## src/rtl/obs_l4_mul_sequencer_pkg.sv

```systemverilog
// obs_pkg: shared widths, FSM state type and operand-split helpers for the
// L4 OBS multiply sequencer.
//   N       operand width (66)
//   H       half width, one sub-multiplier operand (33)
//   PW      sub-product width 2H-1 (65)
//   CW      full product width 2N-1 (131)
package obs_pkg;

  localparam int N           = 66;
  localparam int H           = N / 2;
  localparam int PW          = 2 * H - 1;
  localparam int CW          = 2 * N - 1;
  localparam int TIMEOUT_DEF = 255;

  typedef enum logic [1:0] {
    IDLE = 2'd0,
    REQ  = 2'd1,
    GAP  = 2'd2,
    OUT  = 2'd3
  } state_t;

  typedef logic [1:0] idx_t;

  // Even coefficients: result bit k = v[2k]
  function automatic logic [H-1:0] even_half(input logic [N-1:0] v);
    logic [H-1:0] r;
    for (int k = 0; k < H; k++) r[k] = v[2*k];
    return r;
  endfunction

  // Odd coefficients: result bit k = v[2k+1]
  function automatic logic [H-1:0] odd_half(input logic [N-1:0] v);
    logic [H-1:0] r;
    for (int k = 0; k < H; k++) r[k] = v[2*k+1];
    return r;
  endfunction

endpackage

```

## src/rtl/obs_l4_mul_sequencer_if.sv

```systemverilog
// obs_l4_mul_sequencer_if: bundles the operand input, result output and
// sub-multiplier request/ack channels plus the sticky error flags.
//   master : environment side (operand source, result sink, sub-multiplier)
//   slave  : sequencer side
interface obs_l4_mul_sequencer_if;
  import obs_pkg::*;

  logic          in_valid;
  logic          in_ready;
  logic [N-1:0]  a_in;
  logic [N-1:0]  b_in;
  logic          out_valid;
  logic          out_ready;
  logic [CW-1:0] c_out;
  logic          sm_req;
  logic [H-1:0]  sm_a;
  logic [H-1:0]  sm_b;
  logic          sm_ack;
  logic [PW-1:0] sm_prod;
  logic          err_timeout;
  logic          err_spurious;

  modport master (
    output in_valid, a_in, b_in, out_ready, sm_ack, sm_prod,
    input  in_ready, out_valid, c_out, sm_req, sm_a, sm_b,
           err_timeout, err_spurious
  );

  modport slave (
    input  in_valid, a_in, b_in, out_ready, sm_ack, sm_prod,
    output in_ready, out_valid, c_out, sm_req, sm_a, sm_b,
           err_timeout, err_spurious
  );

endinterface

```

## src/rtl/obs_l4_mul_sequencer_overlap.sv

```systemverilog
// overlap_module_66bit: merges the four 65-bit even/odd sub-products into the
// 131-bit GF(2) product. Purely combinational.
//   p1 = Ae*Be, p2 = Ae*Bo, p3 = Ao*Be, p4 = Ao*Bo   (inputs, PW bits)
//   c  = p1(x^2) + x*(p2+p3)(x^2) + x^2*p4(x^2)      (output, CW bits)
module overlap_module_66bit
  import obs_pkg::*;
(
  input  logic [PW-1:0] p1,
  input  logic [PW-1:0] p2,
  input  logic [PW-1:0] p3,
  input  logic [PW-1:0] p4,
  output logic [CW-1:0] c
);

  for (genvar gi = 0; gi < PW; gi++) begin : g_bits
    // Odd bits come only from the cross terms
    assign c[2*gi+1] = p2[gi] ^ p3[gi];
    // Even bits: p4 is shifted up by one even position
    if (gi == 0) begin : g_lsb
      assign c[0] = p1[0];
    end else begin : g_even
      assign c[2*gi] = p1[gi] ^ p4[gi-1];
    end
  end

  assign c[CW-1] = p4[PW-1];

endmodule

```

## src/rtl/obs_l4_mul_sequencer.sv

```systemverilog
// obs_l4_mul_sequencer: runs one shared 33x33 carry-less sub-multiplier four
// times (Ae*Be, Ae*Bo, Ao*Be, Ao*Bo) and merges the sub-products into a
// 131-bit GF(2) product.
//   clk  in  rising-edge clock
//   rst  in  asynchronous active-high reset
//   bus  slave modport: in_valid/in_ready/a_in/b_in operand channel,
//        out_valid/out_ready/c_out result channel, sm_req/sm_a/sm_b/sm_ack/
//        sm_prod sub-multiplier handshake, err_timeout/err_spurious flags.
module obs_l4_mul_sequencer
  import obs_pkg::*;
#(
  parameter int TIMEOUT = TIMEOUT_DEF
) (
  input  logic                    clk,
  input  logic                    rst,
  obs_l4_mul_sequencer_if.slave   bus
);

  localparam int CNTW = $clog2(TIMEOUT + 1);

  state_t                 state_reg, state_next;
  idx_t                   idx_reg;
  logic [N-1:0]           a_reg, b_reg;
  logic [3:0][PW-1:0]     p_reg;
  logic [CNTW-1:0]        cnt_reg;
  logic                   out_valid_reg;
  logic [CW-1:0]          c_out_reg;
  logic                   err_timeout_reg, err_spurious_reg;
  logic [CW-1:0]          combined;

  logic accept, ack_ok, timed_out, out_fire;

  assign accept    = (state_reg == IDLE) && bus.in_valid;
  assign ack_ok    = (state_reg == REQ) && bus.sm_ack;
  assign timed_out = (state_reg == REQ) && !bus.sm_ack &&
                     (cnt_reg == CNTW'(TIMEOUT - 1));
  assign out_fire  = out_valid_reg && bus.out_ready;

  always_comb begin
    state_next = state_reg;
    unique case (state_reg)
      IDLE: if (accept) state_next = REQ;
      REQ: begin
        if (bus.sm_ack)  state_next = (idx_reg == 2'd3) ? OUT : GAP;
        else if (timed_out) state_next = IDLE;
      end
      GAP:  state_next = REQ;
      OUT:  if (out_fire) state_next = IDLE;
      default: state_next = IDLE;
    endcase
  end

  // Operand routing by idx; forced to zero outside REQ so the sub-multiplier
  // only ever sees a held, meaningful pair while sm_req is high.
  always_comb begin
    bus.sm_a = '0;
    bus.sm_b = '0;
    if (state_reg == REQ) begin
      bus.sm_a = idx_reg[1] ? odd_half(a_reg) : even_half(a_reg);
      bus.sm_b = idx_reg[0] ? odd_half(b_reg) : even_half(b_reg);
    end
  end

  assign bus.sm_req       = (state_reg == REQ);
  assign bus.in_ready     = (state_reg == IDLE);
  assign bus.out_valid    = out_valid_reg;
  assign bus.c_out        = c_out_reg;
  assign bus.err_timeout  = err_timeout_reg;
  assign bus.err_spurious = err_spurious_reg;

  overlap_module_66bit u_overlap (
    .p1 (p_reg[0]),
    .p2 (p_reg[1]),
    .p3 (p_reg[2]),
    .p4 (p_reg[3]),
    .c  (combined)
  );

  always_ff @(posedge clk or posedge rst) begin
    if (rst) begin
      state_reg        <= IDLE;
      idx_reg          <= '0;
      a_reg            <= '0;
      b_reg            <= '0;
      p_reg            <= '0;
      cnt_reg          <= '0;
      out_valid_reg    <= 1'b0;
      c_out_reg        <= '0;
      err_timeout_reg  <= 1'b0;
      err_spurious_reg <= 1'b0;
    end else begin
      state_reg <= state_next;

      if (accept) begin
        a_reg   <= bus.a_in;
        b_reg   <= bus.b_in;
        idx_reg <= '0;
      end

      if (ack_ok) begin
        p_reg[idx_reg] <= bus.sm_prod;
        if (idx_reg != 2'd3) idx_reg <= idx_reg + 2'd1;
      end

      // Counts consecutive REQ cycles with no ack; any other cycle restarts it
      if ((state_reg == REQ) && !bus.sm_ack && !timed_out) cnt_reg <= cnt_reg + 1'b1;
      else cnt_reg <= '0;

      // The last product lands on the REQ->OUT edge, so the merge is captured
      // on the first OUT cycle and out_valid rises together with c_out.
      if ((state_reg == OUT) && !out_valid_reg) c_out_reg <= combined;
      out_valid_reg <= (state_reg == OUT) && !out_fire;

      if (timed_out) err_timeout_reg <= 1'b1;
      if (bus.sm_ack && (state_reg != REQ)) err_spurious_reg <= 1'b1;
    end
  end

endmodule

```

## src/flat_wrapper.sv

```systemverilog
// flat-port wrapper written by rule: the top's interface ports become plain ports
module obs_l4_mul_sequencer_flat import obs_pkg::*;
#(
  parameter int TIMEOUT = TIMEOUT_DEF
)
  (clk, rst, bus_in_valid, bus_a_in, bus_b_in, bus_out_ready, bus_sm_ack, bus_sm_prod, bus_in_ready, bus_out_valid, bus_c_out, bus_sm_req, bus_sm_a, bus_sm_b, bus_err_timeout, bus_err_spurious);
  obs_l4_mul_sequencer_if bus_i ();
  input  logic clk;
  input  logic rst;
  input wire logic [$bits(bus_i.in_valid)-1:0] bus_in_valid;
  input wire logic [$bits(bus_i.a_in)-1:0] bus_a_in;
  input wire logic [$bits(bus_i.b_in)-1:0] bus_b_in;
  input wire logic [$bits(bus_i.out_ready)-1:0] bus_out_ready;
  input wire logic [$bits(bus_i.sm_ack)-1:0] bus_sm_ack;
  input wire logic [$bits(bus_i.sm_prod)-1:0] bus_sm_prod;
  output wire logic [$bits(bus_i.in_ready)-1:0] bus_in_ready;
  output wire logic [$bits(bus_i.out_valid)-1:0] bus_out_valid;
  output wire logic [$bits(bus_i.c_out)-1:0] bus_c_out;
  output wire logic [$bits(bus_i.sm_req)-1:0] bus_sm_req;
  output wire logic [$bits(bus_i.sm_a)-1:0] bus_sm_a;
  output wire logic [$bits(bus_i.sm_b)-1:0] bus_sm_b;
  output wire logic [$bits(bus_i.err_timeout)-1:0] bus_err_timeout;
  output wire logic [$bits(bus_i.err_spurious)-1:0] bus_err_spurious;
  assign bus_i.in_valid = bus_in_valid;
  assign bus_i.a_in = bus_a_in;
  assign bus_i.b_in = bus_b_in;
  assign bus_i.out_ready = bus_out_ready;
  assign bus_i.sm_ack = bus_sm_ack;
  assign bus_i.sm_prod = bus_sm_prod;
  assign bus_in_ready = bus_i.in_ready;
  assign bus_out_valid = bus_i.out_valid;
  assign bus_c_out = bus_i.c_out;
  assign bus_sm_req = bus_i.sm_req;
  assign bus_sm_a = bus_i.sm_a;
  assign bus_sm_b = bus_i.sm_b;
  assign bus_err_timeout = bus_i.err_timeout;
  assign bus_err_spurious = bus_i.err_spurious;
  obs_l4_mul_sequencer #(.TIMEOUT(TIMEOUT)) u_core (.clk(clk), .rst(rst), .bus(bus_i));
endmodule
```

## config.mk

```make
export PLATFORM = ihp-sg13g2
export DESIGN_NAME = obs_l4_mul_sequencer_flat
export DESIGN_NICKNAME = d
export VERILOG_FILES = /design/src/rtl/obs_l4_mul_sequencer_pkg.sv /design/src/rtl/obs_l4_mul_sequencer_if.sv /design/src/rtl/obs_l4_mul_sequencer_overlap.sv /design/src/rtl/obs_l4_mul_sequencer.sv /design/src/flat_wrapper.sv
export SDC_FILE = /design/constraint.sdc
export NUM_CORES = 1
export LEC_CHECK = 0
export ABC_AREA = 1
export BUFFER_PORTS_ARGS = -buffer_cell sg13g2_buf_1
export CAP_MARGIN = 20
export CORE_UTILIZATION = 46
export CTS_CLUSTER_SIZE = 5
export DETAILED_ROUTE_END_ITERATION = 10
export GPL_ROUTABILITY_DRIVEN = 0
export HOLD_SLACK_MARGIN = 0.02
export PLACE_DENSITY = 0.82
export RECOVER_POWER = 50
export SYNTH_ARGS = -nofsm -noshare
export SYNTH_HDL_FRONTEND = slang
export SYNTH_SLANG_ARGS = --single-unit
export TNS_END_PERCENT = 5
```

## constraint.sdc

```tcl
create_clock -name clk -period 12.2 [get_ports clk]
set_clock_uncertainty 0.15 [all_clocks]
set_input_delay 2.44 -clock clk [delete_from_list [all_inputs] [get_ports clk]]
set_output_delay 2.44 -clock clk [all_outputs]
set_load 0.02 [all_outputs]
```

==> summary.md, run 1 <==
| Metric | Value |
|---|---|
| Post-CTS setup buffers | `0` |
| Xor/xnor share of the synthesized area | `0.04458` |
| Metal4 routed WL | `3321 um` |
| Post-Syn Instances | `2,082` |
| Most frequent cells in the layout | `buf_1 (675), dfrbpq_1 (538), o21ai_1 (328), nand2_1 (240), a21oi_1 (231)` |
| Hold buffers post-CTS | `0` |
| # DRC | `0` |
| Crit path max-delay family | `buffers and inverters` |
| CP Data Arrival Time | `2190 ps` |
| Critical Path, Cell by Cell | `nand2_2, inv_2, buf_1, buf_1, buf_1, buf_1, buf_1, buf_1, o21ai_1, a21oi_1, buf_1` |
| Die Ht | `337.2 um` |
| Setup Total Neg Slack | `0 ps` |
| Vias per cell | `6.282` |
| Violated checks | `max-fanout violations` |
| Multiplexer share of the synthesized area | `0.04319` |
| Pwr per Cell Area | `150.8 mW/mm^2` |
| Metal2 wire length | `45,730 um` |
| Area leader, netlist | `dfrbpq_1` |
| Total track usage | `0.09586` |
| TritonCTS clock tree | `built` |
| Synth top area share | `0.6274` |
| Ports | `404` |
| Clk Latency, worst-skew pair | `350 ps` |
| Tap cells | `0` |
| Max FO, Critical Path | `8` |
| Final cycle utilization of the critical path | `0.3921` |
| Max reg flops | `260` |
| Slowest cell on crit path | `dfrbpq_1` |
| # diodes | `0` |
| Syn Nets | `2,284` |
| Mapped Avg Cell Area | `20.18 sq um` |
| Initial antenna violation count | `0` |
| Simple-gate share of the synthesized area | `0.08781` |
| Rows | `79` |
| DR vias | `17.29k` |
| Max_slew headroom | `0.8694` |
| Port bufs | `403` |
| Post-cts resize count | `0` |
| Final slew viol count | `0` |
| Dpl hpwl | `64,170 um` |
| Leakage | `2932 nW` |
| IR Drop Worst-Case VDD | `0.003134 V` |
| Crit path buf inv count | `8` |
| CTS buffer count | `125` |
| Clk buf depth | `3` |
| Die Width | `337.2 um` |
| RSZ-0062 raised after global routing | `false` |
| WL final | `84,530 um` |
| Compound-Gate Fraction of Synth Area | `0.1210` |
| CP most frequent cell | `buf_1` |
| DR WL/cell | `30.72 um` |
| Clock-pin slew on the worst setup and hold paths | `20 ps` |
| Synth area leaders | `dfrbpq_1 (63%), o21ai_1 (7.1%), a21oi_1 (5.0%), xnor2_1 (4.5%), mux2_1 (4.3%)` |
| Die area | `0.1137 sq mm` |
| Endpoints failing setup | `0` |
| CP Launch Type | `flop` |
| Antenna viol nets, final | `0` |
| Area Growth Syn to Fin | `19.79%` |
| Final hold vios | `0` |
| Number of global-route vias before repair | `17.83k` |
| First-pass GRT wire length | `129,200 um` |
| Sequential element share of the synthesized area | `0.6274` |
| First-pass DRT Iterations | `5` |
| Clk sinks | `538` |
| Yosys cell types | `23` |
| Root Driver | `buf_16` |
| Max-fanout violation count | `1` |
| Crit path time final | `4783 ps` |
| CP Capture Type | `primary output` |
| Fmax achieved | `0.2091 GHz` |
| Outcome | `finished with violations` |
| Core ar. | `0.09016 sq mm` |
| Largest family of logic cells by synthesized area | `compound AO/OA/AOI/OAI gates` |
| DR WL Metal3 | `35,480 um` |
| Starting Density | `0.4659` |
| Layout net count | `2,951` |
| YS warnings | `1` |
| Max H-tree Level | `4` |
| MaxCap Viol Count | `0` |
| Critical Path Max Stage Delay | `220 ps` |
| Critical path data required time | `9610 ps` |
| Initial DRC count | `967` |
| Grt ovf | `0` |
| Yosys reg bits | `538` |
| Post-route insts no fill | `2,752` |
| Actual slew at the worst max-slew pin | `327.5 ps` |
| Inst Count DP | `2,622` |
| Mapped cell area | `0.04201 sq mm` |
| Largest net degree at the start of global routing | `17` |
| Hold crit path type | `flop to flop` |
| Share of cells above drive strength 1 | `0.06286` |
| Crit path kind | `flop to primary output` |
| Commonest non-fill, non-tap cell in the layout | `buf_1` |
==> cell families (layout without fill, tap and decap cells) <==
logic type / after synthesis / after routing
AO/OA/AOI/OAI: 560 / 560
buffers and inverters: 277 / 947
AND/OR/NAND/NOR: 478 / 478
multiplexers: 100 / 100
XOR/XNOR: 129 / 129
flip-flops: 538 / 538
==> path summary, 6_finish.rpt <==
kind | from | endpoint | slack [ps] | cells after the start
worst min-delay path | u_core.bus.err_timeout | u_core.bus.err_timeout | 130 | 1
worst max register to register | u_core.state_reg[0] | u_core.p_reg[193] | 9830 | 11
min in group asynchronous | rst | u_core.bus.c_out[20] | 2500 | 3
worst max-delay path | u_core.state_reg[0] | bus_sm_b[23] | 7420 | 11
max in group asynchronous | rst | u_core.bus.c_out[99] | 7930 | 10
worst min register to register | u_core.bus.err_timeout | u_core.bus.err_timeout | 130 | 1
==> stage by stage <==
| stage | setup slack [ps] | hold slack (ps) | power (W) | utilization | area, sq um |
|---|---|---|---|---|---|
| finish | 7417 | 134.0 | 0.007587 | 0.5581 | 50320 |
| floorplan | 370.8 | 117.1 | 0.005035 | - | 42010 |
| CTS | 7379 | 136.7 | 0.007616 | 0.5584 | 50350 |
| global route | 7185 | 149.4 | 0.007893 | 0.5581 | 50320 |
| global placement | 7718 | 125.2 | 0.005343 | 0.4935 | 44490 |
| detailed placement | 7629 | 130.9 | 0.005426 | 0.4935 | 44490 |
==> cells in the mapped netlist <==
library cell and n:
dfrbpq_1 538, o21ai_1 328, nand2_1 237, a21oi_1 231
nor2_1 177, inv_1 141, xnor2_1 129, mux2_1 100
buf_4 45, nand2_2 44, buf_2 35, buf_8 22
buf_16 18, buf_1 15, nor3_1 6, nand2b_1 4
nor3_2 3, and2_1 2, nand3_1 2, nor2b_1 2
a21o_1 1, inv_2 1, nor2_2 1
==> power by group <==
group          total [W]  switching [W]  internal, W
clock            0.00215       0.000617      0.00153
combinational    0.00156       0.000942     0.000622
sequential       0.00388       0.000335      0.00354
total            0.00759        0.00189      0.00569
==> routing by layer <==
| metal | vias up | GRT usage | share of wire |
|---|---|---|---|
| Metal5 | - | 0 | 0.000095 |
| Metal4 | 6 | 0.004749 | 0.039 |
| Metal3 | 472 | 0.1432 | 0.42 |
| Metal1 | 8619 | - | - |
| Metal2 | 8192 | 0.2454 | 0.54 |
==> final cells by class <==
class | count | area [sq um]
fillers | 4395 | 39840
flip-flops and latches | 538 | 26360
multi-input cells | 1267 | 12430
clock buffers | 129 | 5851
repair buffers | 675 | 4899
inverters | 142 | 774.7
clock inverters | 1 | 7.258
No activity file was read; power rests on OpenSTA's default activity.
==> inputs of run 2 (changes only) <==
==> constraint.sdc (replaced) <==
create_clock -name clk -period 4.1 [get_ports clk]
set_clock_uncertainty 0.15 [all_clocks]
set_input_delay 0.82 -clock clk [delete_from_list [all_inputs] [get_ports clk]]
set_output_delay 0.82 -clock clk [all_outputs]
set_load 0.02 [all_outputs]
==> run 2 against run 1 <==
Effect of this change:
- the run still ends with max-fanout violations unresolved
- clock power rose to 3.0 times the previous value
- largest cell class unchanged
- combinational power increased to 3.0 times the previous value
- critical path depth decreased by 2
- critical endpoint is now bus_sm_b[25]
==> summary.md, run 2 (same netlist as run 1, synthesis figures left out) <==
| Metric | Value |
|---|---|
| Largest net degree at the start of global routing | `17 (unchanged)` |
| # diodes | `0 (unchanged)` |
| Actual slew at the worst max-slew pin | `494.2 ps (+166.7 ps)` |
| WL final | `86,410 um (+2.2%)` |
| Clk Latency, worst-skew pair | `400 ps (+50 ps)` |
| Area Growth Syn to Fin | `19.91%` |
| Vias per cell | `6.319 (+0.59%)` |
| Ports | `404 (unchanged)` |
| Violated checks | `max-fanout violations` |
| Rows | `79 (unchanged)` |
| Most frequent cells in the layout | `buf_1 (682), dfrbpq_1 (538), o21ai_1 (328), nand2_1 (240), a21oi_1 (231)` |
| Number of global-route vias before repair | `17.89k (+0.34%)` |
| Leakage | `2920 nW (-0.41%)` |
| Core ar. | `0.09016 sq mm (unchanged)` |
| MaxCap Viol Count | `0 (unchanged)` |
| CTS buffer count | `125 (unchanged)` |
| Outcome | `finished with violations` |
| Die Width | `337.2 um (unchanged)` |
| CP Data Arrival Time | `1960 ps (-230 ps)` |
| RSZ-0062 raised after global routing | `false` |
| Initial DRC count | `1,187 (+23%)` |
| Dpl hpwl | `64,650 um (+0.75%)` |
| Post-cts resize count | `0 (unchanged)` |
| FF+latch area | `0.02636 sq mm (unchanged)` |
| Endpoints failing setup | `0 (unchanged)` |
| Setup Total Neg Slack | `0 ps (unchanged)` |
| Hold buffers post-CTS | `0 (unchanged)` |
| Pwr per Cell Area | `449.9 mW/mm^2 (+200%)` |
| Crit path kind | `flop to primary output` |
| DR vias | `17.44k (+0.84%)` |
| Post-CTS setup buffers | `0 (unchanged)` |
| Final cycle utilization of the critical path | `0.7148` |
| TritonCTS clock tree | `built` |
| Max-fanout violation count | `1 (unchanged)` |
| Crit path time final | `2931 ps` |
| Clk buf depth | `3 (unchanged)` |
| Die area | `0.1137 sq mm (unchanged)` |
| Root Driver | `buf_16` |
| Initial antenna violation count | `0 (unchanged)` |
| Hold crit path type | `flop to flop` |
| Hold_ws | `127.6 ps (-6.348 ps)` |
| DR WL/cell | `31.32 um (+2.0%)` |
| Multi-input gate area | `0.01243 sq mm (unchanged)` |
| Clk sinks | `538 (unchanged)` |
| Final slew viol count | `0 (unchanged)` |
| Commonest non-fill, non-tap cell in the layout | `buf_1` |
| Die Ht | `337.2 um (unchanged)` |
| Layout net count | `2,958 (+0.24%)` |
| Port bufs | `403 (unchanged)` |
| Critical path data required time | `3130 ps (-6480 ps)` |
| Grt ovf | `0 (unchanged)` |
| Max_slew headroom | `0.8029 (-0.06648)` |
| Tap cells | `0 (unchanged)` |
| Filler instances | `4,419 (+0.55%)` |
| Share of cells above drive strength 1 | `0.06270 (-0.0001595)` |
| # DRC | `0 (unchanged)` |
| Overall power | `0.02266 W (+200%)` |
| Max H-tree Level | `4 (unchanged)` |
| Clock-pin slew on the worst setup and hold paths | `20 ps (about the same)` |
| Starting Density | `0.4659 (unchanged)` |
| Max FO, Critical Path | `8 (unchanged)` |
| CP Launch Type | `flop` |
| First-pass DRT Iterations | `5 (unchanged)` |
| CP Capture Type | `primary output` |
| Max reg flops | `260 (unchanged)` |
| Total track usage | `0.09819 (+0.002332)` |
| Antenna viol nets, final | `0 (unchanged)` |
| Final hold vios | `0 (unchanged)` |
| First-pass GRT wire length | `131,000 um (+1.4%)` |
| IR Drop Worst-Case VDD | `0.008723 V (+180%)` |
| Fmax achieved | `0.3412 GHz` |
run 2: cell count changes in the layout (fill, tap and decap cells not counted):
| cell | before | now |
|---|---|---|
| buf_1 | 675 | 682 |
run 2: metrics by stage:
step | cell area [sq um] | cells | utilization | worst slack [ps]
finish | 50370 | 2759 | 0.5587 | 1169
global route | 50370 | 2759 | 0.5587 | 675.8
CTS | 50400 | 2759 | 0.5591 | 1213
detailed placement | 44550 | 2629 | 0.4941 | 1513
global placement | 44550 | 2629 | 0.4941 | 1620
floorplan | 42010 | 2082 | - | 617.1
run 2: cell type report:
class / instances / area share
clock inverter: 1 / 0.0001441
timing repair buffer: 682 / 0.09827
multi-input combinational: 1267 / 0.2468
sequential: 538 / 0.5233
inverter: 142 / 0.01538
clock buffer: 129 / 0.1162
run 2: report_power, final:
group / internal (W) / total, W / switching [W]
clock network: 0.00455 / 0.00640 / 0.00185
logic: 0.00186 / 0.00474 / 0.00288
registers: 0.0105 / 0.0115 / 0.000989
run 2: final timing paths:
check	from	depth (start not counted)	endpoint	slack, ps
max	u_core.state_reg[0]	9	bus_sm_b[25]	1170
min	u_core.bus.err_timeout	1	u_core.bus.err_timeout	130
max reg2reg	u_core.state_reg[0]	8	u_core.bus.c_out[53]	1870
min reg2reg	u_core.bus.err_timeout	1	u_core.bus.err_timeout	130
max in group asynchronous	rst	6	u_core.bus.c_out[84]	2020
min in group asynchronous	rst	2	u_core.bus.c_out[16]	710
run 2: worst max-delay path, stage by stage, from the launching register on:
cell,delay [ps]
dfrbpq_1,210
nand2_1,180
inv_2,110
buf_1,190
buf_1,210
buf_1,170
buf_1,180
o21ai_1,80
a21oi_1,90
buf_1,150
run 2: metal layers:
layer / wire length (um) / global-route usage / up-vias
Metal4: 2773 / 0.002857 / 0
Metal1: - / - / 8644
Metal5: 0 / 0 / -
Metal3: 36530 / 0.1484 / 375
Metal2: 47110 / 0.2512 / 8416
==> inputs of run 3 (changes only) <==
==> constraint.sdc (replaced) <==
create_clock -name clk -period 2.39 [get_ports clk]
set_clock_uncertainty 0.15 [all_clocks]
set_input_delay 0.478 -clock clk [delete_from_list [all_inputs] [get_ports clk]]
set_output_delay 0.478 -clock clk [all_outputs]
set_load 0.02 [all_outputs]
==> run 3 against run 2 <==
Effect of this change:
- sequential cell count stayed put
- clock power is 70% higher
- register-to-register slack worse by 1200 ps
- wire length is 1.1% higher
- worst hold slack better by 5.6 ps
- combinational power is 72% higher
- non-clock buffer count is 32 higher
- the flow still finishes with violations (max-fanout violations)
- sequential share of layout area is 0.32 points lower
- first-iteration DRC count is 2.8% lower
- sequential power is 72% higher
- clock-buffer cell count stayed put
- design area is 0.61% higher
- largest power group unchanged
==> summary.md, run 3 (same netlist as run 1, synthesis figures left out) <==
| Metric | Value |
|---|---|
| Reg2Reg Depth | `8 (unchanged)` |
| IR Drop Worst-Case VDD | `0.01014 V (+16%)` |
| RSZ-0062 raised after global routing | `false` |
| First-pass GRT wire length | `131,800 um (+0.63%)` |
| Setup Total Neg Slack | `0 ps (unchanged)` |
| Starting Density | `0.4659 (unchanged)` |
| Post-CTS setup buffers | `0 (unchanged)` |
| # diodes | `0 (unchanged)` |
| Layout net count | `2,990 (+1.1%)` |
| Max_slew headroom | `0.8243 (+0.02141)` |
| Reg2reg setup slack | `660 ps (-1210 ps)` |
| Stages on worst setup path | `7 (-2)` |
| Vias per cell | `6.269 (-0.80%)` |
| # DRC | `0 (unchanged)` |
| Total track usage | `0.09904 (+0.0008466)` |
| Die area | `0.1137 sq mm (unchanged)` |
| Root Driver | `buf_16` |
| Most frequent cells in the layout | `buf_1 (695), dfrbpq_1 (538), o21ai_1 (328), nand2_1 (238), a21oi_1 (231)` |
| Crit path kind | `flop to primary output` |
| Number of global-route vias before repair | `18.00k (+0.62%)` |
| CTS buffer count | `125 (unchanged)` |
| Pwr per Cell Area | `767.4 mW/mm^2 (+71%)` |
| Area Growth Syn to Fin | `20.65%` |
| Critical Path Max Stage Delay | `220 ps (about the same)` |
| CP Capture Type | `primary output` |
| Crit path from | `u_core.state_reg[0]` |
| Initial DRC count | `1,154 (-2.8%)` |
| TritonCTS clock tree | `built` |
| DR vias | `17.50k (+0.36%)` |
| WL final | `87,330 um (+1.1%)` |
| DR WL/cell | `31.29 um (about the same)` |
| Rows | `79 (unchanged)` |
| Max-fanout violation count | `1 (unchanged)` |
| Filler instances | `4,473 (+1.2%)` |
| Clk buf depth | `3 (unchanged)` |
| Max reg flops | `260 (unchanged)` |
| Outcome | `finished with violations` |
| Tap cells | `0 (unchanged)` |
| Crit path max-delay family | `buffers and inverters` |
| Die Width | `337.2 um (unchanged)` |
| Clock-pin slew on the worst setup and hold paths | `20 ps (about the same)` |
| Max H-tree Level | `4 (unchanged)` |
| Ports | `404 (unchanged)` |
| MaxCap Viol Count | `0 (unchanged)` |
| Antenna viol nets, final | `0 (unchanged)` |
| Fmax achieved | `0.4607 GHz` |
| First-pass DRT Iterations | `5 (unchanged)` |
| R2r endpoint | `u_core.bus.c_out[124]` |
| Final hold vios | `0 (unchanged)` |
| Core ar. | `0.09016 sq mm (unchanged)` |
| Actual slew at the worst max-slew pin | `440.5 ps (-53.69 ps)` |
| CP Data Arrival Time | `1540 ps (-420 ps)` |
| CP most frequent cell | `buf_2` |
| Die Ht | `337.2 um (unchanged)` |
| Final slew viol count | `0 (unchanged)` |
| Max FO, Critical Path | `8 (unchanged)` |
| Share of cells above drive strength 1 | `0.06987 (+0.007164)` |
| Dpl hpwl | `65,340 um (+1.1%)` |
| Hold crit path type | `flop to flop` |
| Crit path time final | `2171 ps` |
| Endpoints failing setup | `0 (unchanged)` |
| Critical Path, Cell by Cell | `nand2_2, inv_2, buf_2, buf_2, o21ai_1, a21oi_1, buf_1` |
| Initial antenna violation count | `0 (unchanged)` |
| Final cycle utilization of the critical path | `0.9082` |
| Largest net degree at the start of global routing | `17 (unchanged)` |
| Placement Setup Slack | `450.6 ps (-1063 ps)` |
| Leakage | `2889 nW (-1.0%)` |
| Setup ws final | `219.3 ps (-950.1 ps)` |
| Clk Latency, worst-skew pair | `350 ps (-50 ps)` |
| Commonest non-fill, non-tap cell in the layout | `buf_1` |
| Critical path data required time | `1760 ps (-1370 ps)` |
| Slowest cell on crit path | `dfrbpq_1` |
| Clk sinks | `538 (unchanged)` |
| Critical Path End | `bus_sm_b[23]` |
| Reg-to-Reg Start | `u_core.state_reg[0]` |
| Crit path buf inv count | `4 (-2)` |
| Port bufs | `403 (unchanged)` |
| CP Launch Type | `flop` |
| Grt ovf | `0 (unchanged)` |
| Violated checks | `max-fanout violations` |
==> run 3: power by group <==
part	switching [W]	internal, W
Combinational	0.00492	0.00323
Clock	0.00314	0.00780
Sequential	0.00172	0.0181
==> run 3: worst reg2reg max path, stage by stage, from the launching register on <==
cell and delay (ps):
dfrbpq_1 220, nand2_1 90, nor2_1 100, buf_1 220, buf_1 240, buf_1 210
buf_1 190, nor2_1 80, a21oi_1 90
==> run 3: worst min-delay path by stage <==
stage / depth (start not counted) / slack [ps] / endpoint / from
2_1_floorplan: 2 / 120 / u_core.p_reg[0] / u_core.p_reg[0]
3_3_place_gp: 1 / 120 / u_core.bus.err_spurious / u_core.bus.err_spurious
3_5_place_dp: 1 / 130 / u_core.bus.err_spurious / u_core.bus.err_spurious
4_1_cts: 3 / 110 / u_core.a_reg[35] / bus_a_in[35]
5_1_grt: 3 / 50 / u_core.a_reg[19] / bus_a_in[19]
6_report: 1 / 130 / u_core.bus.err_timeout / u_core.bus.err_timeout
==> run 3: final cells by class <==
type                       instances  area (sq um)  area share
clock buffer                     129          5851      0.1155
clock inverter                     1         7.258   0.0001432
inverter                         142         774.7     0.01529
multi-input combinational       1267         12450      0.2456
sequential                       538         26360      0.5201
timing repair buffer             714          5244      0.1035
==> run 3: what timing repair did <==
item | 4_1_cts | 5_1_grt
gates resized for setup | 0 | 3
endpoints found under the setup margin | 0 | 6
hold buffers | 0 | 0
hold endpoints to repair | 0 | 0
==> run 3: per-stage QoR <==
| stage | power (W) | cells | instance area (sq um) | hold slack, ps | utilization |
|---|---|---|---|---|---|
| floorplan | 0.02524 | 2082 | 42020 | 117.1 | - |
| global placement | 0.02736 | 2661 | 44890 | 123.3 | 0.4979 |
| detailed placement | 0.02780 | 2661 | 44890 | 129.4 | 0.4979 |
| CTS | 0.03900 | 2791 | 50750 | 106.1 | 0.5629 |
| global route | 0.04046 | 2791 | 50680 | 47.48 | 0.5621 |
| finish | 0.03889 | 2791 | 50680 | 133.2 | 0.5621 |
==> run 3: per-layer routing <==
layer | wire [um] | up-vias | GRT usage | part of all wire
Metal5 | 47 | - | 0 | 0.00054
Metal4 | 3470 | 6 | 0.002671 | 0.040
Metal3 | 36020 | 487 | 0.1477 | 0.41
Metal2 | 47790 | 8292 | 0.2560 | 0.55
Metal1 | - | 8712 | - | -
